Note: the PDK is modified. The flow below ran on ASAP7 with modified .lib files, in which the cells' delays, pin capacitances and power were randomly rescaled. The results are therefore not those of the original ASAP7. The other PDK files (.lef, .gds, wire RC) are unchanged.

==> src/rtl/fib_pkg.sv <==
// Shared types and constants for the Fibonacci sequence generator.
// Overflow policy selectors are compared against the OVF_MODE parameter.
package fib_pkg;

  typedef enum logic [1:0] {
    IDLE = 2'd0,
    RUN  = 2'd1,
    DONE = 2'd2
  } state_t;

  localparam int OVF_STOP = 0;
  localparam int OVF_WRAP = 1;

endpackage

==> src/rtl/fib_core.sv <==
// Term datapath: holds the current/next term pair and tracks whether the
// next term has left the representable range.
module fib_core #(
  parameter int WIDTH = 32
) (
  input  logic             clk,
  input  logic             rst,
  input  logic             load,
  input  logic             advance,
  input  logic [WIDTH-1:0] seed0,
  input  logic [WIDTH-1:0] seed1,
  output logic [WIDTH-1:0] a,
  output logic             b_ovf
);

  logic [WIDTH-1:0] b;
  logic [WIDTH:0]   sum;

  assign sum = {1'b0, a} + {1'b0, b};

  // b_ovf is sticky: once a term is unrepresentable, all later ones are too.
  always_ff @(posedge clk or posedge rst) begin
    if (rst) begin
      a     <= '0;
      b     <= '0;
      b_ovf <= 1'b0;
    end else if (load) begin
      a     <= seed0;
      b     <= seed1;
      b_ovf <= 1'b0;
    end else if (advance) begin
      a     <= b;
      b     <= sum[WIDTH-1:0];
      b_ovf <= b_ovf | sum[WIDTH];
    end
  end

endmodule

==> src/rtl/fib_sequencer.sv <==
// Start-triggered, bounded Fibonacci-type term source with a valid/ready
// output stream, index tagging and a selectable overflow policy.
module fib_sequencer
  import fib_pkg::*;
#(
  parameter int WIDTH    = 32,
  parameter int IDX_W    = 8,
  parameter int OVF_MODE = 0
) (
  input  logic             clk,
  input  logic             rst,
  input  logic             start,
  input  logic [WIDTH-1:0] seed0,
  input  logic [WIDTH-1:0] seed1,
  input  logic [IDX_W-1:0] count,
  input  logic             out_ready,
  output logic             out_valid,
  output logic [WIDTH-1:0] out_data,
  output logic [IDX_W-1:0] out_idx,
  output logic             busy,
  output logic             done,
  output logic             overflow
);

  localparam bit STOP_MODE = (OVF_MODE == OVF_STOP);

  state_t           state_reg, state_next;
  logic [IDX_W-1:0] idx_reg, idx_next;
  logic [IDX_W-1:0] count_reg, count_next;
  logic             overflow_reg, overflow_next;

  logic             load;
  logic             advance;
  logic             fire;
  logic             last;
  logic             b_ovf;
  logic [WIDTH-1:0] a;

  fib_core #(
    .WIDTH (WIDTH)
  ) u_core (
    .clk     (clk),
    .rst     (rst),
    .load    (load),
    .advance (advance),
    .seed0   (seed0),
    .seed1   (seed1),
    .a       (a),
    .b_ovf   (b_ovf)
  );

  assign fire = (state_reg == RUN) && out_ready;
  assign last = (idx_reg == count_reg - IDX_W'(1));

  always_ff @(posedge clk or posedge rst) begin
    if (rst) begin
      state_reg    <= IDLE;
      idx_reg      <= '0;
      count_reg    <= '0;
      overflow_reg <= 1'b0;
    end else begin
      state_reg    <= state_next;
      idx_reg      <= idx_next;
      count_reg    <= count_next;
      overflow_reg <= overflow_next;
    end
  end

  always_comb begin
    state_next    = state_reg;
    idx_next      = idx_reg;
    count_next    = count_reg;
    overflow_next = overflow_reg;
    load          = 1'b0;
    advance       = 1'b0;

    case (state_reg)
      IDLE, DONE: begin
        if (start) begin
          overflow_next = 1'b0;
          count_next    = count;
          idx_next      = '0;
          if (count == '0) begin
            state_next = DONE;
          end else begin
            load       = 1'b1;
            state_next = RUN;
          end
        end
      end

      RUN: begin
        if (fire) begin
          if (last) begin
            state_next = DONE;
          end else if (STOP_MODE && b_ovf) begin
            // Next term is unrepresentable: end on the largest valid one.
            state_next    = DONE;
            overflow_next = 1'b1;
          end else begin
            advance  = 1'b1;
            idx_next = idx_reg + IDX_W'(1);
            if (b_ovf) begin
              overflow_next = 1'b1;
            end
          end
        end
      end

      default: state_next = IDLE;
    endcase
  end

  assign out_valid = (state_reg == RUN);
  assign busy      = (state_reg == RUN);
  assign done      = (state_reg == DONE);
  assign out_data  = a;
  assign out_idx   = idx_reg;
  assign overflow  = overflow_reg;

endmodule
==> config.mk <==
export PLATFORM = asap7
export DESIGN_NAME = fib_sequencer
export DESIGN_NICKNAME = d
export VERILOG_FILES = /design/src/rtl/fib_pkg.sv /design/src/rtl/fib_core.sv /design/src/rtl/fib_sequencer.sv
export SDC_FILE = /design/constraint.sdc
export NUM_CORES = 1
export LEC_CHECK = 0
export BUFFER_PORTS_ARGS = -buffer_cell BUFx2_ASAP7_75t_R
export CAP_MARGIN = 0
export CORE_MARGIN = 0.5
export CORE_UTILIZATION = 30
export CORNER = WC
export DETAILED_ROUTE_END_ITERATION = 7
export GPL_TIMING_DRIVEN = 0
export PLACE_DENSITY = 0.49
export SYNTH_ARGS = -nofsm -noshare
export SYNTH_HDL_FRONTEND = slang
export SYNTH_SLANG_ARGS = --single-unit
export WC_NLDM_LIB_FILES = /design/modified/asap7sc7p5t_AO_RVT_SS_nldm_211120.lib /design/modified/asap7sc7p5t_INVBUF_RVT_SS_nldm_220122.lib /design/modified/asap7sc7p5t_OA_RVT_SS_nldm_211120.lib /design/modified/asap7sc7p5t_SIMPLE_RVT_SS_nldm_211120.lib /design/modified/asap7sc7p5t_SEQ_RVT_SS_nldm_220123.lib
==> constraint.sdc <==
# times in ps, capacitances in fF
create_clock -name clk -period 456 [get_ports clk]
set_clock_uncertainty 10 [all_clocks]
set_input_delay 22.8 -clock clk [delete_from_list [all_inputs] [get_ports clk]]
set_output_delay 22.8 -clock clk [all_outputs]
set_load 0.5 [all_outputs]
==> asap7_excerpts/config.mk <==
# Some lines of asap7/config.mk
# A value set with ?= is a default, which the design's own settings replace.
export DONT_USE_CELLS          = *x1p*_ASAP7* *xp*_ASAP7*
export DONT_USE_CELLS          += SDF* ICG*
export IO_PLACER_H             ?= M4
export IO_PLACER_V             ?= M5
export PLACE_DENSITY ?= 0.60
export MIN_ROUTING_LAYER       ?= M2
export MIN_CLK_ROUTING_LAYER   ?= M4
export MAX_ROUTING_LAYER       ?= M7
==> asap7_excerpts/tech.lef <==
# Some lines of asap7/lef/asap7_tech_1x_201209.lef
LAYER M1
  TYPE ROUTING ;
  DIRECTION VERTICAL ;
  PITCH 0.036 ;
  WIDTH 0.018 ;
END M1
LAYER M2
  TYPE ROUTING ;
  DIRECTION HORIZONTAL ;
  WIDTH 0.018 ;
  PITCH 0.045 0.036 ;
END M2
LAYER M3
  TYPE ROUTING ;
  DIRECTION VERTICAL ;
  PITCH 0.036 ;
  WIDTH 0.018 ;
END M3
LAYER M4
  TYPE ROUTING ;
  DIRECTION HORIZONTAL ;
  PITCH 0.048 ;
  WIDTH 0.024 ;
END M4
LAYER M5
  TYPE ROUTING ;
  DIRECTION VERTICAL ;
  PITCH 0.048 ;
  WIDTH 0.024 ;
END M5
LAYER M6
  TYPE ROUTING ;
  DIRECTION HORIZONTAL ;
  PITCH 0.064 ;
  WIDTH 0.032 ;
END M6
LAYER M7
  TYPE ROUTING ;
  DIRECTION VERTICAL ;
  PITCH 0.064 ;
  WIDTH 0.032 ;
  TYPE ROUTING ;
  DIRECTION VERTICAL ;
END M7
# Some lines of asap7/lef/asap7sc7p5t_28_R_1x_220121a.lef
SITE asap7sc7p5t
  CLASS CORE ;
  SIZE 0.054 BY 0.270 ;
END asap7sc7p5t
==> asap7_excerpts/setRC.tcl <==
# Some lines of asap7/setRC.tcl
# kohm/um and fF/um, for estimates until the routed wires are extracted.
set_layer_rc -layer M2 -resistance 4.62311E-02 -capacitance 1.84542E-01
set_layer_rc -layer M3 -resistance 3.63251E-02 -capacitance 1.53955E-01
set_layer_rc -layer M4 -resistance 2.03083E-02 -capacitance 1.89434E-01
set_layer_rc -layer M5 -resistance 1.93005E-02 -capacitance 1.71593E-01
set_layer_rc -layer M6 -resistance 1.18619E-02 -capacitance 1.76146E-01
set_layer_rc -layer M7 -resistance 1.25311E-02 -capacitance 1.47030E-01
set_wire_rc -signal -resistance 3.23151E-02 -capacitance 1.73323E-01
set_wire_rc -clock -resistance 5.13971E-02 -capacitance 1.44549E-01
==> asap7_excerpts/modified/cells.lib <==
/* modified .lib (not the original values) */
/* Excerpt of the modified library that the flow read. It holds, for a selection of cell families,
   the type with the most instances after synthesis of the first run. It also covers part of the
   worst setup path after synthesis of the first run. Delay tables are given for some arcs of that
   path, cut to the rows and columns near its slews and loads. Where several tables fit an arc's
   edges, the slowest sets its delay; tables that set no delay on this path are left out. Further
   tables are examples, with their first few index points only. Units and nominal conditions, the
   same in each file, are given once. Everything else is left out. */
/* /design/modified/asap7sc7p5t_AO_RVT_SS_nldm_211120.lib (modified) */
library (asap7sc7p5t_AO_RVT_SS_nldm_211120) {
  delay_model : table_lookup;
  capacitive_load_unit (1,ff);
  leakage_power_unit : "1pW";
  time_unit : "1ps";
  voltage_unit : "1V";
  nom_voltage : 0.63;
  lu_table_template (delay_template_7x7_x1) {
    variable_1 : input_net_transition;
    variable_2 : total_output_net_capacitance;
  }
  cell (AO21x1_ASAP7_75t_R) {
    area : 0.08748;
    leakage_power () {
      value : 1100.94;
    }
    pin (Y) {
      direction : output;
      function : "(A1 * A2) + (B)";
      timing () {
        related_pin : "B";
        timing_sense : positive_unate;
        timing_type : combinational;
        when : "(!A1 * A2)";
        cell_fall (delay_template_7x7_x1) {
          index_1 ("10, 20");
          index_2 ("0.72, 1.44");
          values ( \
            "18.8828, 21.5633", \
            "20.2424, 22.9296" \
          );
        }
      }
    }
    pin (A1) {
      direction : input;
      capacitance : 0.41675;
    }
    pin (A2) {
      direction : input;
      capacitance : 0.427884;
    }
    pin (B) {
      direction : input;
      capacitance : 0.428604;
    }
  }
}
/* /design/modified/asap7sc7p5t_INVBUF_RVT_SS_nldm_220122.lib (modified) */
library (asap7sc7p5t_INVBUF_RVT_SS_nldm_211120) {
  lu_table_template (delay_template_7x7_x1) {
    variable_1 : input_net_transition;
    variable_2 : total_output_net_capacitance;
  }
  power_lut_template (power_template_7x7_x1) {
    variable_1 : input_transition_time;
    variable_2 : total_output_net_capacitance;
  }
  cell (BUFx2_ASAP7_75t_R) {
    area : 0.0729;
    leakage_power () {
      value : 2206.5;
    }
    pin (Y) {
      direction : output;
      function : "A";
      internal_power () {
        related_pin : "A";
        rise_power (power_template_7x7_x1) {
          index_1 ("5, 10");
          index_2 ("1.44, 2.88");
          values ( \
            "0.116394, 0.121695", \
            "0.114785, 0.119909" \
          );
        }
      }
    }
    pin (A) {
      direction : input;
      capacitance : 0.359615;
    }
  }
  cell (BUFx6f_ASAP7_75t_R) {
    area : 0.1458;
    pin (Y) {
      direction : output;
      function : "A";
      timing () {
        related_pin : "A";
        timing_sense : positive_unate;
        timing_type : combinational;
        cell_fall (delay_template_7x7_x1) {
          index_1 ("5, 10, 20");
          index_2 ("2.88, 5.76, 11.52");
          values ( \
            "16.873, 19.308, 23.3636", \
            "18.2341, 20.623, 24.6433", \
            "20.7419, 23.1786, 27.2434" \
          );
        }
      }
    }
    pin (A) {
      direction : input;
      capacitance : 0.79466;
    }
  }
  cell (INVx1_ASAP7_75t_R) {
    area : 0.04374;
    leakage_power () {
      value : 438.438;
    }
    pin (Y) {
      direction : output;
      function : "!A";
      timing () {
        related_pin : "A";
        timing_sense : negative_unate;
        timing_type : combinational;
        cell_rise (delay_template_7x7_x1) {
          index_1 ("5, 10, 20");
          index_2 ("0.72, 1.44");
          values ( \
            "5.86226, 8.62775", \
            "6.90625, 9.69081", \
            "8.9739, 11.817" \
          );
        }
      }
    }
    pin (A) {
      direction : input;
      capacitance : 0.480376;
    }
  }
}
/* /design/modified/asap7sc7p5t_OA_RVT_SS_nldm_211120.lib (modified) */
library (asap7sc7p5t_OA_RVT_SS_nldm_211120) {
  lu_table_template (delay_template_7x7_x1) {
    variable_1 : input_net_transition;
    variable_2 : total_output_net_capacitance;
  }
  cell (OA211x2_ASAP7_75t_R) {
    area : 0.11664;
    pin (Y) {
      direction : output;
      function : "(A1 * B * C) + (A2 * B * C)";
      timing () {
        related_pin : "B";
        timing_sense : positive_unate;
        timing_type : combinational;
        when : "(A1 * !A2 * C)";
        cell_rise (delay_template_7x7_x1) {
          index_1 ("10, 20, 40");
          index_2 ("1.44, 2.88, 5.76");
          values ( \
            "29.3891, 34.1504, 42.1324", \
            "31.3181, 36.0746, 44.0531", \
            "35.102, 39.8438, 47.8153" \
          );
        }
      }
    }
    pin (A1) {
      direction : input;
      capacitance : 0.420842;
    }
    pin (A2) {
      direction : input;
      capacitance : 0.447705;
    }
    pin (B) {
      direction : input;
      capacitance : 0.339396;
    }
    pin (C) {
      direction : input;
      capacitance : 0.348895;
    }
  }
  cell (OA21x2_ASAP7_75t_R) {
    area : 0.10206;
    leakage_power () {
      value : 2969.86;
    }
    pin (Y) {
      direction : output;
      function : "(A1 * B) + (A2 * B)";
    }
    pin (A1) {
      direction : input;
      capacitance : 0.477095;
    }
    pin (A2) {
      direction : input;
      capacitance : 0.504919;
    }
    pin (B) {
      direction : input;
      capacitance : 0.494395;
    }
  }
}
/* /design/modified/asap7sc7p5t_SIMPLE_RVT_SS_nldm_211120.lib (modified) */
library (asap7sc7p5t_SIMPLE_RVT_SS_nldm_211120) {
  lu_table_template (delay_template_7x7_x1) {
    variable_1 : input_net_transition;
    variable_2 : total_output_net_capacitance;
  }
  power_lut_template (power_template_7x7_x1) {
    variable_1 : input_transition_time;
    variable_2 : total_output_net_capacitance;
  }
  cell (AND2x2_ASAP7_75t_R) {
    area : 0.08748;
    leakage_power () {
      value : 1490.58;
    }
    pin (Y) {
      direction : output;
      function : "(A * B)";
    }
    pin (A) {
      direction : input;
      capacitance : 0.384847;
    }
    pin (B) {
      direction : input;
      capacitance : 0.421734;
    }
  }
  cell (AND2x4_ASAP7_75t_R) {
    area : 0.1458;
    pin (Y) {
      direction : output;
      function : "(A * B)";
      timing () {
        related_pin : "A";
        timing_sense : positive_unate;
        timing_type : combinational;
        cell_fall (delay_template_7x7_x1) {
          index_1 ("10, 20, 40");
          index_2 ("2.88, 5.76");
          values ( \
            "22.7001, 26.2064", \
            "25.3624, 28.8601", \
            "30.8745, 34.3421" \
          );
        }
      }
    }
    pin (A) {
      direction : input;
      capacitance : 0.819419;
    }
    pin (B) {
      direction : input;
      capacitance : 0.786791;
    }
  }
  cell (MAJx2_ASAP7_75t_R) {
    area : 0.13122;
    leakage_power () {
      value : 2932.81;
    }
    pin (Y) {
      direction : output;
      function : "(A * B) + (A * C) + (B * C)";
      timing () {
        related_pin : "A";
        timing_sense : positive_unate;
        timing_type : combinational;
        cell_rise (delay_template_7x7_x1) {
          index_1 ("5, 10");
          index_2 ("1.44, 2.88");
          values ( \
            "17.7576, 21.0557", \
            "18.6118, 21.9008" \
          );
        }
      }
    }
    pin (A) {
      direction : input;
      capacitance : 0.478057;
    }
    pin (B) {
      direction : input;
      capacitance : 0.899758;
    }
    pin (C) {
      direction : input;
      capacitance : 0.759054;
    }
  }
  cell (NAND2x1_ASAP7_75t_R) {
    area : 0.08748;
    leakage_power () {
      value : 652.736;
    }
    pin (Y) {
      direction : output;
      function : "(!A) + (!B)";
      timing () {
        related_pin : "B";
        timing_sense : negative_unate;
        timing_type : combinational;
        cell_rise (delay_template_7x7_x1) {
          index_1 ("5, 10");
          index_2 ("0.72, 1.44");
          values ( \
            "11.3844, 15.8889", \
            "12.8442, 17.4002" \
          );
        }
      }
      internal_power () {
        related_pin : "B";
        rise_power (power_template_7x7_x1) {
          index_1 ("5, 10");
          index_2 ("0.72, 1.44, 2.88");
          values ( \
            "0.174962, 0.180435, 0.184416", \
            "0.167777, 0.174629, 0.179375" \
          );
        }
      }
    }
    pin (A) {
      direction : input;
      capacitance : 0.860156;
    }
    pin (B) {
      direction : input;
      capacitance : 0.859733;
    }
  }
  cell (NOR2x1_ASAP7_75t_R) {
    area : 0.08748;
    leakage_power () {
      value : 1109.07;
    }
    pin (Y) {
      direction : output;
      function : "(!A * !B)";
      timing () {
        related_pin : "A";
        timing_sense : negative_unate;
        timing_type : combinational;
        cell_rise (delay_template_7x7_x1) {
          index_1 ("5, 10");
          index_2 ("0.72, 1.44");
          values ( \
            "8.92461, 11.9007", \
            "9.96915, 12.9673" \
          );
        }
      }
    }
    pin (A) {
      direction : input;
      capacitance : 0.82738;
    }
    pin (B) {
      direction : input;
      capacitance : 0.840976;
    }
  }
  cell (OR2x2_ASAP7_75t_R) {
    area : 0.08748;
    leakage_power () {
      value : 1237.41;
    }
    pin (Y) {
      direction : output;
      function : "(A) + (B)";
    }
    pin (A) {
      direction : input;
      capacitance : 0.482495;
    }
    pin (B) {
      direction : input;
      capacitance : 0.496557;
    }
  }
  cell (OR3x1_ASAP7_75t_R) {
    area : 0.08748;
    pin (Y) {
      direction : output;
      function : "(A) + (B) + (C)";
      timing () {
        related_pin : "C";
        timing_sense : positive_unate;
        timing_type : combinational;
        cell_fall (delay_template_7x7_x1) {
          index_1 ("10, 20, 40");
          index_2 ("0.72, 1.44");
          values ( \
            "22.1416, 24.9063", \
            "23.1449, 25.9054", \
            "24.9808, 27.738" \
          );
        }
      }
    }
    pin (A) {
      direction : input;
      capacitance : 0.560163;
    }
    pin (B) {
      direction : input;
      capacitance : 0.521121;
    }
    pin (C) {
      direction : input;
      capacitance : 0.521652;
    }
  }
  cell (TIEHIx1_ASAP7_75t_R) {
    area : 0.04374;
    leakage_power () {
      value : 0.914101;
    }
    pin (H) {
      direction : output;
      function : "1";
    }
  }
  cell (XNOR2x1_ASAP7_75t_R) {
    area : 0.17496;
    pin (Y) {
      direction : output;
      function : "(A * B) + (!A * !B)";
      timing () {
        related_pin : "B";
        timing_sense : positive_unate;
        timing_type : combinational;
        when : "A";
        cell_fall (delay_template_7x7_x1) {
          index_1 ("10, 20, 40");
          index_2 ("0.72, 1.44, 2.88");
          values ( \
            "18.8976, 21.4895, 26.203", \
            "21.3961, 23.9908, 28.6962", \
            "25.9963, 28.5668, 33.2734" \
          );
        }
      }
    }
    pin (A) {
      direction : input;
      capacitance : 1.08662;
    }
    pin (B) {
      direction : input;
      capacitance : 1.0935;
    }
  }
  cell (XNOR2x2_ASAP7_75t_R) {
    area : 0.16038;
    leakage_power () {
      value : 2066.37;
    }
    pin (Y) {
      direction : output;
      function : "(A * B) + (!A * !B)";
    }
    pin (A) {
      direction : input;
      capacitance : 0.703709;
    }
    pin (B) {
      direction : input;
      capacitance : 0.669857;
    }
  }
}
/* /design/modified/asap7sc7p5t_SEQ_RVT_SS_nldm_220123.lib (modified) */
library (asap7sc7p5t_SEQ_RVT_SS_nldm_220123) {
  lu_table_template (delay_template_7x7) {
    variable_1 : input_net_transition;
    variable_2 : total_output_net_capacitance;
  }
  power_lut_template (passive_power_template_7x1) {
    variable_1 : input_transition_time;
  }
  cell (DFFASRHQNx1_ASAP7_75t_R) {
    area : 0.37908;
    leakage_power () {
      value : 4324.74;
    }
    pin (QN) {
      direction : output;
      function : "IQN";
      timing () {
        related_pin : "CLK";
        timing_sense : non_unate;
        timing_type : rising_edge;
        cell_fall (delay_template_7x7) {
          index_1 ("5, 10");
          index_2 ("2.88, 5.76, 11.52");
          values ( \
            "95.5825, 114.488, 144.541", \
            "97.29, 116.183, 146.269" \
          );
        }
      }
    }
    pin (CLK) {
      direction : input;
      capacitance : 0.308127;
      internal_power () {
        when : "(!D * !RESETN * !SETN * !QN)";
        rise_power (passive_power_template_7x1) {
          index_1 ("5, 10, 20");
          values ( \
            "0.154956, 0.153808, 0.15199" \
          );
        }
      }
    }
    pin (D) {
      direction : input;
      capacitance : 0.374746;
    }
    pin (RESETN) {
      direction : input;
      capacitance : 0.499858;
    }
    pin (SETN) {
      direction : input;
      capacitance : 0.728751;
    }
    ff (IQN,IQNN) {
      clear : "!SETN";
      clocked_on : "CLK";
      next_state : "!D";
      preset : "!RESETN";
    }
  }
}
The following results are with the modified .lib, not the original.
Yosys cells after proc, flatten, opt, wreduce, memory -nomap -nowiden

Index checks and enable logic that the tools add are counted.
W data, S select, Z words.

Output and inout bits: 44
Word-level logic and storage cells: 59
Memories kept: 0
Bits in latches: 0
ROM bits: 0
Memory bits (writable): 0
Input port bits: 76
Bits in registers: 84

Multiplexer cells: 29
Reductions and logical operators: 10
Eq/ne operators: 9
Bitwise logic cells: 1
Multipliers: 0
Add/sub/neg operators: 3
Shift-type cells: 0
Divide/modulo/power cells: 0
Order comparisons: 0

Operator list:

| kind                  | number |
|---|---|
| $mux W32              | 4 |
| $add A32 B32 Y33      | 1 |
| $mux W8               | 4 |
| $pmux W8 S2           | 1 |
| $mux W1               | 13 |
| $mux W2               | 5 |
| $reduce_and A5 Y1     | 2 |
| $add A8 B1 Y8 const B | 1 |
| $eq A8 B8 Y1          | 1 |
| $logic_not A8 Y1      | 1 |
| $sub A8 B1 Y8 const B | 1 |
| $ne A2 B2 Y1 const B  | 3 |
| $ne A2 B1 Y1 const B  | 2 |
| $pmux W2 S2           | 1 |
| $reduce_bool A2 Y1    | 2 |
| $ne A3 B1 Y1 const B  | 1 |
| $reduce_and A3 Y1     | 1 |
| $eq A2 B1 Y1 const B  | 1 |
| $eq A2 B2 Y1 const B  | 1 |
| $logic_not A2 Y1      | 1 |
| $pmux W1 S2           | 1 |
| $reduce_and A2 Y1     | 1 |
| $reduce_or A2 Y1      | 1 |
| $logic_and A1 B1 Y1   | 1 |
| $or A1 B1 Y1          | 1 |

Depth between registers and ports, before layout

Gate-level depths: netlist of the first run.

Depth after elaboration: 7
Mapped depth: 13
Depth with buffers taken out: 11

Hierarchy

Synthesis of the first run repeated with hierarchy kept, for this count alone.

Cell total of the unflattened synthesis: 961
Area, all modules: 118.842 µm²

Modules (own cells, without submodules):

| module        | area an instance (µm²) | times used | sequential area each (µm²) | cells an instance |
|---|---|---|---|---|
| fib_core      | 97.846                 | 1          | 24.640                     | 804 |
| fib_sequencer | 20.995                 | 1          | 7.203                      | 157 |

Worst setup path after synthesis of the first run

Ideal clock, no wire load.

Path type: register to register
Start: register count_reg[2]
End: register u_core.b[5]
Required time: 416.8 ps
Clock period less this slack: 438.6 ps
Buffers on the path: 3
Data arrival time: 399.4 ps
Cell stages (with the launch flop): 13
Setup slack: 17.4 ps
Library setup time: 29.2 ps
Cell sequence: DFFASRHQNx1 AND5x1 XNOR2x1 OA211x2 OA211x2 OR3x1 BUFx6f AND2x4 BUFx6f AO21x1 NAND2x1 OA211x2 BUFx4f

Word-level cells in the longest chain between the ends: 6

Ends and longest elaborated chain:

| what                         | RTL line            | RTL |
|---|---|---|
| start, declared              | fib_sequencer.sv:29 | `logic [IDX_W-1:0] count_reg, count_next;` |
| start signal, assigned       | fib_sequencer.sv:64 | `count_reg <= count_next;` |
| $sub A8 B1 Y8                | fib_sequencer.sv:53 | `assign last = (idx_reg == count_reg - IDX_W'(1));` |
| $eq A8 B8 Y1                 | fib_sequencer.sv:53 |  |
| $mux W1                      | fib_sequencer.sv:94 | `if (last) begin` |
| $mux W1                      | fib_sequencer.sv:93 | `if (fire) begin` |
| $mux W1                      | fib_sequencer.sv:77 | `case (state_reg)` |
| $reduce_bool A2 Y1 (no line) | --                  |  |
| end signal, assigned         | fib_core.sv:33      | `b <= sum[WIDTH-1:0];` |
| end, declared                | fib_core.sv:16      | `logic [WIDTH-1:0] b;` |

Every way passes these cells.
A chain may end at the register's enable or synchronous reset.

Worst setup path in the final report of the first run

Start: register idx_reg[5], in the netlist out_idx[5]
End: register u_core.b[0]

Word-level cells in the longest chain between the ends: 5

Ends and longest elaborated chain:

| what                         | RTL line            | RTL |
|---|---|---|
| start, declared              | fib_sequencer.sv:28 | `logic [IDX_W-1:0] idx_reg, idx_next;` |
| start signal, assigned       | fib_sequencer.sv:63 | `idx_reg <= idx_next;` |
| $eq A8 B8 Y1                 | fib_sequencer.sv:53 |  |
| $mux W1                      | fib_sequencer.sv:94 |  |
| $mux W1                      | fib_sequencer.sv:93 |  |
| $mux W1                      | fib_sequencer.sv:77 |  |
| $reduce_bool A2 Y1 (no line) | --                  |  |

Every way passes these cells.

Cells and area after synthesis of the first run, for the excerpt's cell types

Cells by type:

| cell type        | number | area of all instances (µm²) |
|---|---|---|
| BUFx2            | 119    | 8.675 |
| DFFASRHQNx1      | 84     | 31.843 |
| INVx1            | 69     | 3.018 |
| NAND2x1          | 66     | 5.774 |
| AND2x2           | 59     | 5.161 |
| AO21x1           | 49     | 4.287 |
| OA21x2           | 36     | 3.674 |
| XNOR2x2          | 34     | 5.453 |
| NOR2x1           | 31     | 2.712 |
| MAJx2            | 25     | 3.280 |
| OR2x2            | 24     | 2.100 |
| OR3x1            | 24     | 2.100 |
| OA211x2          | 23     | 2.683 |
| XNOR2x1          | 3      | 0.525 |
| BUFx6f           | 3      | 0.437 |
| AND2x4           | 1      | 0.146 |
| TIEHIx1          | 1      | 0.044 |
| other types (24) | 207    | 27.177 |
| all cells        | 858    | 109.088 |

Slew, load and delay along the worst setup path after synthesis of the first run

Ideal clock, no wire load.

Path type: register to register
Clock arrival at the launching flip-flop: 0.0 ps

Arcs:

| cell type   | pins      | edges        | slew at the input (ps) | fanout | output load (fF) | arc delay (ps) | output arrival (ps) |
|---|---|---|---|---|---|---|---|
| DFFASRHQNx1 | CLK -> QN | rise -> fall | 0.0                    | 6      | 3.16             | 95.7           | 95.7 |
| AND5x1      | D -> Y    | fall -> fall | 57.8                   | 1      | 1.09             | 39.7           | 135.5 |
| XNOR2x1     | B -> Y    | fall -> fall | 13.7                   | 1      | 0.33             | 18.4           | 153.9 |
| OA211x2     | B -> Y    | fall -> fall | 9.8                    | 1      | 0.34             | 36.2           | 190.1 |
| OA211x2     | C -> Y    | fall -> fall | 13.8                   | 5      | 3.06             | 47.5           | 237.6 |
| OR3x1       | C -> Y    | fall -> fall | 23.9                   | 1      | 0.79             | 23.8           | 261.3 |
| BUFx6f      | A -> Y    | fall -> fall | 9.8                    | 9      | 5.48             | 20.3           | 281.7 |
| AND2x4      | A -> Y    | fall -> fall | 11.9                   | 6      | 2.94             | 23.3           | 305.0 |
| BUFx6f      | A -> Y    | fall -> fall | 12.1                   | 10     | 5.86             | 21.2           | 326.2 |
| AO21x1      | B -> Y    | fall -> fall | 12.4                   | 1      | 0.86             | 19.7           | 345.9 |
| NAND2x1     | B -> Y    | fall -> rise | 9.6                    | 1      | 0.34             | 10.3           | 356.3 |
| OA211x2     | B -> Y    | rise -> rise | 14.5                   | 1      | 0.67             | 27.7           | 384.0 |
| BUFx4f      | A -> Y    | rise -> rise | 12.6                   | 1      | 0.37             | 15.4           | 399.4 |

Data arrival time: 399.4 ps
Required time: 416.8 ps
Setup slack: 17.4 ps

The following results are with the modified .lib, not the original.
==> results_dict.tcl, run 1 <==
set metrics [dict create \
    wl_per_cell_um 2.143 \
    cts_tree "built" \
    yosysTopAreaCell "DFFASRHQNx1" \
    ys_warn_count 1 \
    ys_ff_latch 84 \
    grt_max_degree 38 \
    first_pass_iters 4 \
    critical_path.max_stage_delay_ps 105 \
    fin_area_um2 138.2 \
    final_max_slew_viol_count 0 \
    worstSetupEndpointType "flop" \
    start_kind "flop" \
    power_density_nw_per_um2 12510 \
    timing.slew.headroom_pct 53.51 \
    final_layout_size_suffix_gt1_share_pct 53.87 \
    numCtsBuffers 9 \
    clock_sinks 84 \
    drv_cap 0 \
    cp_slowest_cell "DFFASRHQNx1" \
    n_fill_cell 1957 \
    first_global_vias 8273 \
    setup_ws_ps 7.938 \
    synthTopCellsByArea "DFFASRHQNx1 (29%), BUFx2 (8.0%), NAND2x1 (5.3%), XNOR2x2 (5.0%), AO221x1 (4.9%)" \
    reg_top3 "u_core.a (32), u_core.b (32)" \
    ys_seq_area_share_pct 29.19 \
    ant_nets 0 \
    tightest_slew_ps 148.8 \
    clock-root-buffer "BUFx4" \
    dpl-instance-area_um2 126.1 \
    vias 8964 \
    h-tree-depth 3 \
    rsz0062_at_grt "yes" \
    worstPathMaxFanout 19 \
    syn-cell-area_um2 109.1 \
    min_path_type "in2reg" \
    num_antenna_cells 0 \
    fin_crit_ps 448.1 \
    finalHoldViolations 0 \
    status "finished, final reports clean" \
    criticalPathCategory "reg2reg" \
    path_common_cell "OA211x2" \
    avgViaCountPerCell 6.620 \
    initial_core_util_pct 30.37 \
    crit_path_cell_trace "XOR2x2 -> XNOR2x1 -> OA211x2 -> OA211x2 -> OR3x1 -> BUFx6f -> BUFx3 -> OAI21x1 -> AND3x1 -> AO21x1 -> BUFx2" \
    initialDrtViolationCount 185 \
    synthToLayoutAreaGrowth_pct 26.66 \
    ir_drop_uv 2869 \
    fin_nets 1290 \
    final_cell_mix "BUFx2 (371), DFFASRHQNx1 (84), TIEHIx1 (84)" \
    finalSetupViolations 0 \
    clkTransAtPathRegs_ps 25 \
    critPathRequiredTime_ps 484 \
    clk_latency_ps 65 \
    synth_top_area_share_pct 29.19 \
    whs_ps 6.812 \
    final_common_cell "BUFx2" \
    grt_pass1_wl_um 4353 \
    arrival_ps 476 \
    gp_congestion 0.5452 \
    core-area_um2 359.3 \
    grt-ovfl-total 0 \
    leakagePower_nw 1344 \
    fmax_ghz 2.232 \
    grt_util_all_layers_pct 8.761 \
    fin_crit_sh_pct 98.26 \
    dp_slack_ps -15.42 \
    async_reset_ff_share_pct 100.0 \
    wirelength_um 2902 \
    dpl.hpwl_um 2223 \
    clock_path_buffers 2 \
    die_h_um 20.07 \
    rows 70 \
    dieArea_um2 402.7 \
    io-pin-count 120 \
    synth_cells 858 \
    postSynthAreaPerCell_um2 0.1271 \
    fp.dieW_um 20.07 \
    synthFlopType "DFFASRHQNx1" \
    ys_types 41 \
    place.port_buffers 119 \
    drc_errors 0 \
]
==> critical path: cells and delay by family, from the launching register on <==
kind            cells  cell delay [ps]
xor+xnor            2               55
compound gates      4              114
buf+inv             3               82
flops               1              105
simple gates        2               52
==> cell families (layout without fill, tap and decap cells) <==
| logic type | after synthesis | in the layout | synth area share (%) |
|---|---|---|---|
| other cells | 1 | 84 | 0.04010 |
| fa+ha+maj | 26 | 26 | 3.194 |
| compound gates | 207 | 207 | 22.40 |
| buf+inv | 205 | 478 | 12.48 |
| xor+xnor | 69 | 69 | 10.18 |
| simple gates | 266 | 266 | 22.51 |
| flops | 84 | 84 | 29.19 |
==> layout make-up <==
class                      count  area, um2  area share [%]
buffer                       134      10.44           7.555
clock buffer                  12      1.239          0.8969
inverter                      69      3.033           2.195
multi-input combinational    568      63.61           46.04
sequential                    84      31.84           23.05
tap                          140      4.082           2.955
tie                           84      3.674           2.659
timing repair buffer         263      20.25           14.66
==> per-layer routing <==
layer	share of wire, %	routed length (um)	GRT usage, %
M7	0	0	0
M6	0	0	0
M5	2.2	65	2.039
M4	5.1	149	1.732
M3	48	1391	17.42
M2	45	1296	21.54
==> timing repair <==
action | 4_1_cts | 5_1_grt
pin swaps | 1 | 1
hold buffers | 132 | 2
resized for setup | 2 | 3
endpoints found under the hold margin | 150 | 2
setup buffers | 4 | 4
setup endpoints to repair | 17 | 11
==> per-stage QoR <==
| stage | utilization (%) | TNS (ps) | total power, mW | instances |
|---|---|---|---|---|
| after floorplan | - | 0 | 1.425 | 941 |
| after global placement | 34.93 | -101.4 | 1.619 | 1200 |
| after detailed placement | 35.11 | -93.24 | 1.624 | 1202 |
| after CTS | 38.24 | 0 | 1.729 | 1348 |
| after global routing | 38.46 | -2.435 | 1.814 | 1354 |
| final | 38.46 | 0 | 1.729 | 1354 |
==> path summary, 6_finish.rpt <==
kind | slack (ps) | start | depth (start not counted) | end
setup / recovery | 8 | out_idx[5] | 11 | u_core.b[0]
hold / removal | 7 | seed0[20] | 6 | u_core.a[20]
setup reg to reg | 8 | out_idx[5] | 11 | u_core.b[0]
hold reg to reg | 61 | overflow | 1 | overflow
max in group asynchronous | 378 | rst | 6 | u_core.a[26]
min in group asynchronous | 15 | rst | 6 | u_core.b[4]
==> cells in the mapped netlist (4+ instances only) <==
| cell type | number |
|---|---|
| XNOR2x2 | 34 |
| AO32x1 | 13 |
| XOR2x2 | 32 |
| OR4x1 | 9 |
| AO221x1 | 37 |
| AND4x1 | 11 |
| AND3x1 | 24 |
| OA21x2 | 36 |
| DFFASRHQNx1 | 84 |
| NOR2x1 | 31 |
| NOR3x1 | 6 |
| OAI21x1 | 20 |
| MAJx2 | 25 |
| INVx1 | 69 |
| BUFx3 | 5 |
| AO21x1 | 49 |
| OA211x2 | 23 |
| NAND3x1 | 4 |
| AND5x1 | 4 |
| AND2x2 | 59 |
| AOI21x1 | 11 |
| BUFx2 | 119 |
| OR3x1 | 24 |
| NAND2x1 | 66 |
| BUFx4f | 9 |
| OR2x2 | 24 |
==> power breakdown <==
part	internal (mW)	total, mW	switching (mW)
Combinational	0.786	1.39	0.608
Sequential	0.212	0.256	0.0438
Clock	0.0315	0.0780	0.0465
Total	1.03	1.73	0.698
(Power assumes the default switching activity.)
==> run 2: changes to the inputs <==
Settings changed: RECOVER_POWER set to 50.
The following results are with the modified .lib, not the original.
==> run 2 against run 1 <==
  * Power about the same
  * Largest cell class unchanged
  * First-iteration DRC count decreased by 2.2%
  * Core utilization decreased by 0.15 points
  * Worst setup slack better by 0.060 ps
  * Critical path depth unchanged
  * Sequential power hardly changed
  * Critical endpoint unchanged
  * Register-to-register slack barely moved
  * Non-clock buffer count unchanged
  * Die area did not move
  * Maximum frequency barely moved
==> results_dict.tcl, run 2 (synthesized netlist as in run 1, its figures left out) <==
set metrics [dict create \
    status "finished, final reports clean" \
    fin_area_um2 137.7 \
    min_path_type "in2reg" \
    fin_crit_sh_pct 98.25 \
    setup_ws_ps 7.998 \
    min_from "seed0[20]" \
    wirelength_um 2903 \
    place.port_buffers 119 \
    core-area_um2 359.3 \
    drc_errors 0 \
    fin_nets 1290 \
    vias 8953 \
    worstSetupEndpointType "flop" \
    h-tree-depth 3 \
    dpl.hpwl_um 2223 \
    reg_top3 "u_core.a (32), u_core.b (32)" \
    cts_tree "built" \
    critPathLaunch "out_idx[5]" \
    drv_cap 0 \
    leakagePower_nw 1328 \
    wl_m2_um 1303 \
    finalSetupViolations 0 \
    finalHoldViolations 0 \
    clkTransAtPathRegs_ps 25 \
    num_antenna_cells 0 \
    die_h_um 20.07 \
    criticalPathCategory "reg2reg" \
    arrival_ps 477 \
    final_cell_mix "BUFx2 (374), DFFASRHQNx1 (84), TIEHIx1 (84)" \
    final_common_cell "BUFx2" \
    start_kind "flop" \
    first_pass_iters 4 \
    initialDrtViolationCount 181 \
    avgViaCountPerCell 6.612 \
    wl_per_cell_um 2.144 \
    final_max_slew_viol_count 0 \
    clock_path_buffers 2 \
    io-pin-count 120 \
    first_global_vias 8273 \
    gp_congestion 0.5452 \
    top_layer "M5" \
    dp_slack_ps -15.42 \
    ir_drop_uv 2866 \
    grt-ovfl-total 0 \
    power_density_nw_per_um2 12550 \
    ant_nets 0 \
    clk_latency_ps 65 \
    grt_util_all_layers_pct 8.761 \
    rsz0062_at_grt "yes" \
    clock_sinks 84 \
    clock-root-buffer "BUFx4" \
    grt_pass1_wl_um 4353 \
    numCtsBuffers 9 \
    timing.slew.headroom_pct 52.80 \
    r2r_start "out_idx[5]" \
    rows 70 \
    synthToLayoutAreaGrowth_pct 26.18 \
    grt_max_degree 38 \
    fmax_ghz 2.232 \
    worstPathMaxFanout 19 \
    tightest_slew_ps 151.0 \
    dpl-instance-area_um2 126.1 \
    fp.dieW_um 20.07 \
    fin_crit_ps 448.0 \
    dieArea_um2 402.7 \
    critPathRequiredTime_ps 485 \
    dr_wl_m4_um 144 \
    final_layout_size_suffix_gt1_share_pct 53.79 \
    initial_core_util_pct 30.37 \
    wl_m3_um 1390 \
]
==> run 2: path summary, 6_finish.rpt <==
| kind | cells past startpoint | slack, ps | end |
|---|---|---|---|
| setup / recovery | 11 | 8 | u_core.b[0] |
| hold reg to reg | 1 | 62 | overflow |
| setup reg to reg | 11 | 8 | u_core.b[0] |
| hold / removal | 6 | 6 | u_core.a[20] |
| max in group asynchronous | 6 | 349 | u_core.b[23] |
| min in group asynchronous | 6 | 26 | u_core.a[4] |
==> run 2: through the flow <==
step                utilization [%]  setup TNS (ps)  cells  hold slack, ps  total power [mW]
floorplan                         -               0    941           8.657             1.425
global placement              34.93          -101.4   1200           28.39             1.619
detailed placement            35.11          -93.24   1202           27.79             1.624
CTS                           38.24               0   1348          0.2315             1.729
global route                  38.32          -2.435   1354          0.6984             1.813
finish                        38.32               0   1354           6.097             1.727
==> run 2: timing repair <==
action                     in CTS  in global routing
pin swaps                       1                  1
setup buffers                   4                  4
gates resized for setup         2                  3
hold endpoints to repair      150                  2
hold buffers                  132                  2
setup endpoints to repair      17                 11
==> run 2: layout make-up <==
| class | count | area (um2) |
|---|---|---|
| buffer | 134 | 10.42 |
| clock buffer | 12 | 1.239 |
| multi-input combinational | 568 | 63.61 |
| tap | 140 | 4.082 |
| fill | 1961 | 221.6 |
| timing repair buffer | 263 | 19.76 |
| tie | 84 | 3.674 |
| sequential | 84 | 31.84 |
| inverter | 69 | 3.018 |
==> run 2: power breakdown <==
group	switching [mW]	internal [mW]	total, mW
Sequential	0.0438	0.212	0.256
Clock	0.0466	0.0315	0.0781
Combinational	0.607	0.785	1.39
Total	0.698	1.03	1.73
==> run 2: layer usage <==
metal	global-route usage, %	up-vias
M7	0	-
M6	0	0
M5	2.039	0
M4	1.732	81
M3	17.42	324
M2	21.54	5065
M1	-	3483
==> run 2: critical path, cell delays in order (launching register included) <==
cell and delay (ps):
DFFASRHQNx1 105, XOR2x2 36, XNOR2x1 19, OA211x2 36
OA211x2 48, OR3x1 24, BUFx6f 23, BUFx3 44
OAI21x1 18, AND3x1 28, AO21x1 12, BUFx2 16
==> run 3: changes to the inputs <==
Settings changed: CORE_MARGIN 0.5 to not set, CTS_BUF_LIST set to BUFx2_ASAP7_75t_R BUFx4_ASAP7_75t_R BUFx8_ASAP7_75t_R.
The following results are with the modified .lib, not the original.
==> run 3 against run 2 <==
  * Combinational power about the same
  * Maximum frequency about the same
  * Worst setup slack improved by 0.14 ps
  * Flip-flop and latch count is the same
  * Critical path depth increased by 1
  * Global-route usage is 0.39 points lower
  * Core utilization is 0.36 points higher
  * First-iteration DRC count did not move
  * Critical endpoint is now u_core.b[28]
==> results_dict.tcl, run 3 (synthesized netlist as in run 1, its figures left out) <==
set metrics [dict create \
    initialDrtViolationCount 181 \
    drc_errors 0 \
    wl_m2_um 1348 \
    finalSetupTns_ps 0 \
    internal-power_mw 1.033 \
    dieArea_um2 443.9 \
    wl_m3_um 1445 \
    critPathRequiredTime_ps 485 \
    sequentialPowerShare_pct 14.6 \
    grt_max_degree 39 \
    clk_latency_ps 68 \
    power_density_nw_per_um2 12560 \
    final_common_cell "BUFx2" \
    dr_wl_m4_um 167 \
    whs_ps 5.682 \
    final-seq-area_um2 31.84 \
    combPwrFrac_pct 80.3 \
    finalNonFillerCells 1369 \
    finalSetupViolations 0 \
    h-tree-depth 3 \
    wl_per_cell_um 2.213 \
    top_layer "M5" \
    dp_cells 1202 \
    tightest_slew_ps 167.7 \
    fmax_ghz 2.233 \
    grt_util_all_layers_pct 8.367 \
    grt_pass1_wl_um 4519 \
    clock-root-buffer "BUFx4" \
    fp.dieW_um 21.07 \
    clock_sinks 84 \
    n_fill_cell 1982 \
    dp_slack_ps -10.74 \
    first_pass_iters 4 \
    rows 70 \
    arrival_ps 477 \
    dpl.hpwl_um 2317 \
    clock_path_buffers 2 \
    avgViaCountPerCell 6.563 \
    multiInputGateArea_um2 63.61 \
    ant_nets 0 \
    reg_top3 "u_core.a (32), u_core.b (32)" \
    die_h_um 21.07 \
    drv_cap 0 \
    io-pin-count 120 \
    clkTransAtPathRegs_ps 28 \
    timing.slew.headroom_pct 47.59 \
    final_max_slew_viol_count 0 \
    final_layout_size_suffix_gt1_share_pct 54.35 \
    p_clk_share_pct 5.1 \
    setup_ws_ps 8.138 \
    place.port_buffers 119 \
    num_antenna_cells 0 \
    netSwitchingFraction_pct 40.75 \
    wirelength_um 3029 \
    vias 8985 \
    min_path_type "in2reg" \
    fin_nets 1301 \
    criticalPathCategory "reg2reg" \
    final_cell_mix "BUFx2 (381), DFFASRHQNx1 (84), TIEHIx1 (84)" \
    status "finished, final reports clean" \
    finalHoldViolations 0 \
    cts_tree "built" \
    fin_crit_sh_pct 98.22 \
    synthToLayoutAreaGrowth_pct 27.37 \
    gp_congestion 0.5499 \
    leakagePower_nw 1349 \
    worstSetupEndpointType "flop" \
    worstPathMaxFanout 6 \
    start_kind "flop" \
    rsz0062_at_grt "yes" \
    grt-ovfl-total 0 \
    numCtsBuffers 9 \
    initial_core_util_pct 30.37 \
    core-area_um2 359.3 \
    final_util_pct 38.68 \
    fin_crit_ps 447.9 \
    p_sw_mw 0.7112 \
    ir_drop_uv 3053 \
    first_global_vias 8388 \
]
## run 3: changes by cell type in the layout (fill, tap and decap cells not counted), sizes merged
| cell | before | now |
|---|---|---|
| BUF | 409 | 418 |
| INV | 69 | 75 |
## run 3: repair_timing
action | CTS | global route
endpoints found under the hold margin | 128 | 7
endpoints found under the setup margin | 18 | 14
gates resized for setup | 2 | 6
hold buffers | 135 | 7
setup buffers | 5 | 6
pin swaps | 1 | 3
## run 3: layer usage
metal  GRT usage [%]  vias to the layer above
M7                 0                        -
M6                 0                        0
M5             1.915                        0
M4             1.786                       70
M3             16.65                      315
M2             20.35                     5089
M1                 -                     3511
## run 3: power by group through the flow
stage	clock, mW	sequential (mW)	combinational [mW]
after CTS	0.0916	0.257	1.40
after global placement	0	0.260	1.36
after global routing	0.0980	0.261	1.48
final	0.0892	0.255	1.40
after detailed placement	0	0.261	1.37
after floorplan	0	0.252	1.17
## run 3: final cells by class
cell class,count,area share [%]
plain buffers,134,7.534
clock inverters,6,0.3778
flip-flops and latches,84,22.92
well taps,140,2.938
clock buffers,10,0.7870
tie cells,84,2.644
multi-input cells,568,45.78
inverters,69,2.172
repair buffers,274,14.85
## run 3: worst paths after layout
path / from / endpoint / slack, ps / cells past startpoint
worst max-delay path: u_core.a[0] / u_core.b[28] / 8 / 12
worst min-delay path: seed1[11] / u_core.b[11] / 6 / 5
worst max register to register: u_core.a[0] / u_core.b[28] / 8 / 12
worst min register to register: overflow / overflow / 58 / 1
max in group asynchronous: rst / u_core.b[22] / 340 / 6
min in group asynchronous: rst / u_core.b[5] / 30 / 6
## run 3: metrics by stage
stage / total power [mW] / cell area [um2]
global placement: 1.622 / 125.5
finish: 1.746 / 138.9
floorplan: 1.425 / 112.7
detailed placement: 1.627 / 126.1
global route: 1.836 / 138.9
CTS: 1.745 / 138.1
## run 3: critical path, stage by stage (launching register included)
cell	delay [ps]
DFFASRHQNx1	78
BUFx2	31
NOR2x1	13
FAx1	18
MAJx2	25
MAJx2	23
OA21x2	33
OA21x2	30
OA21x2	31
OAI21x1	34
XNOR2x2	46
OA211x2	36
AOI21x1	9
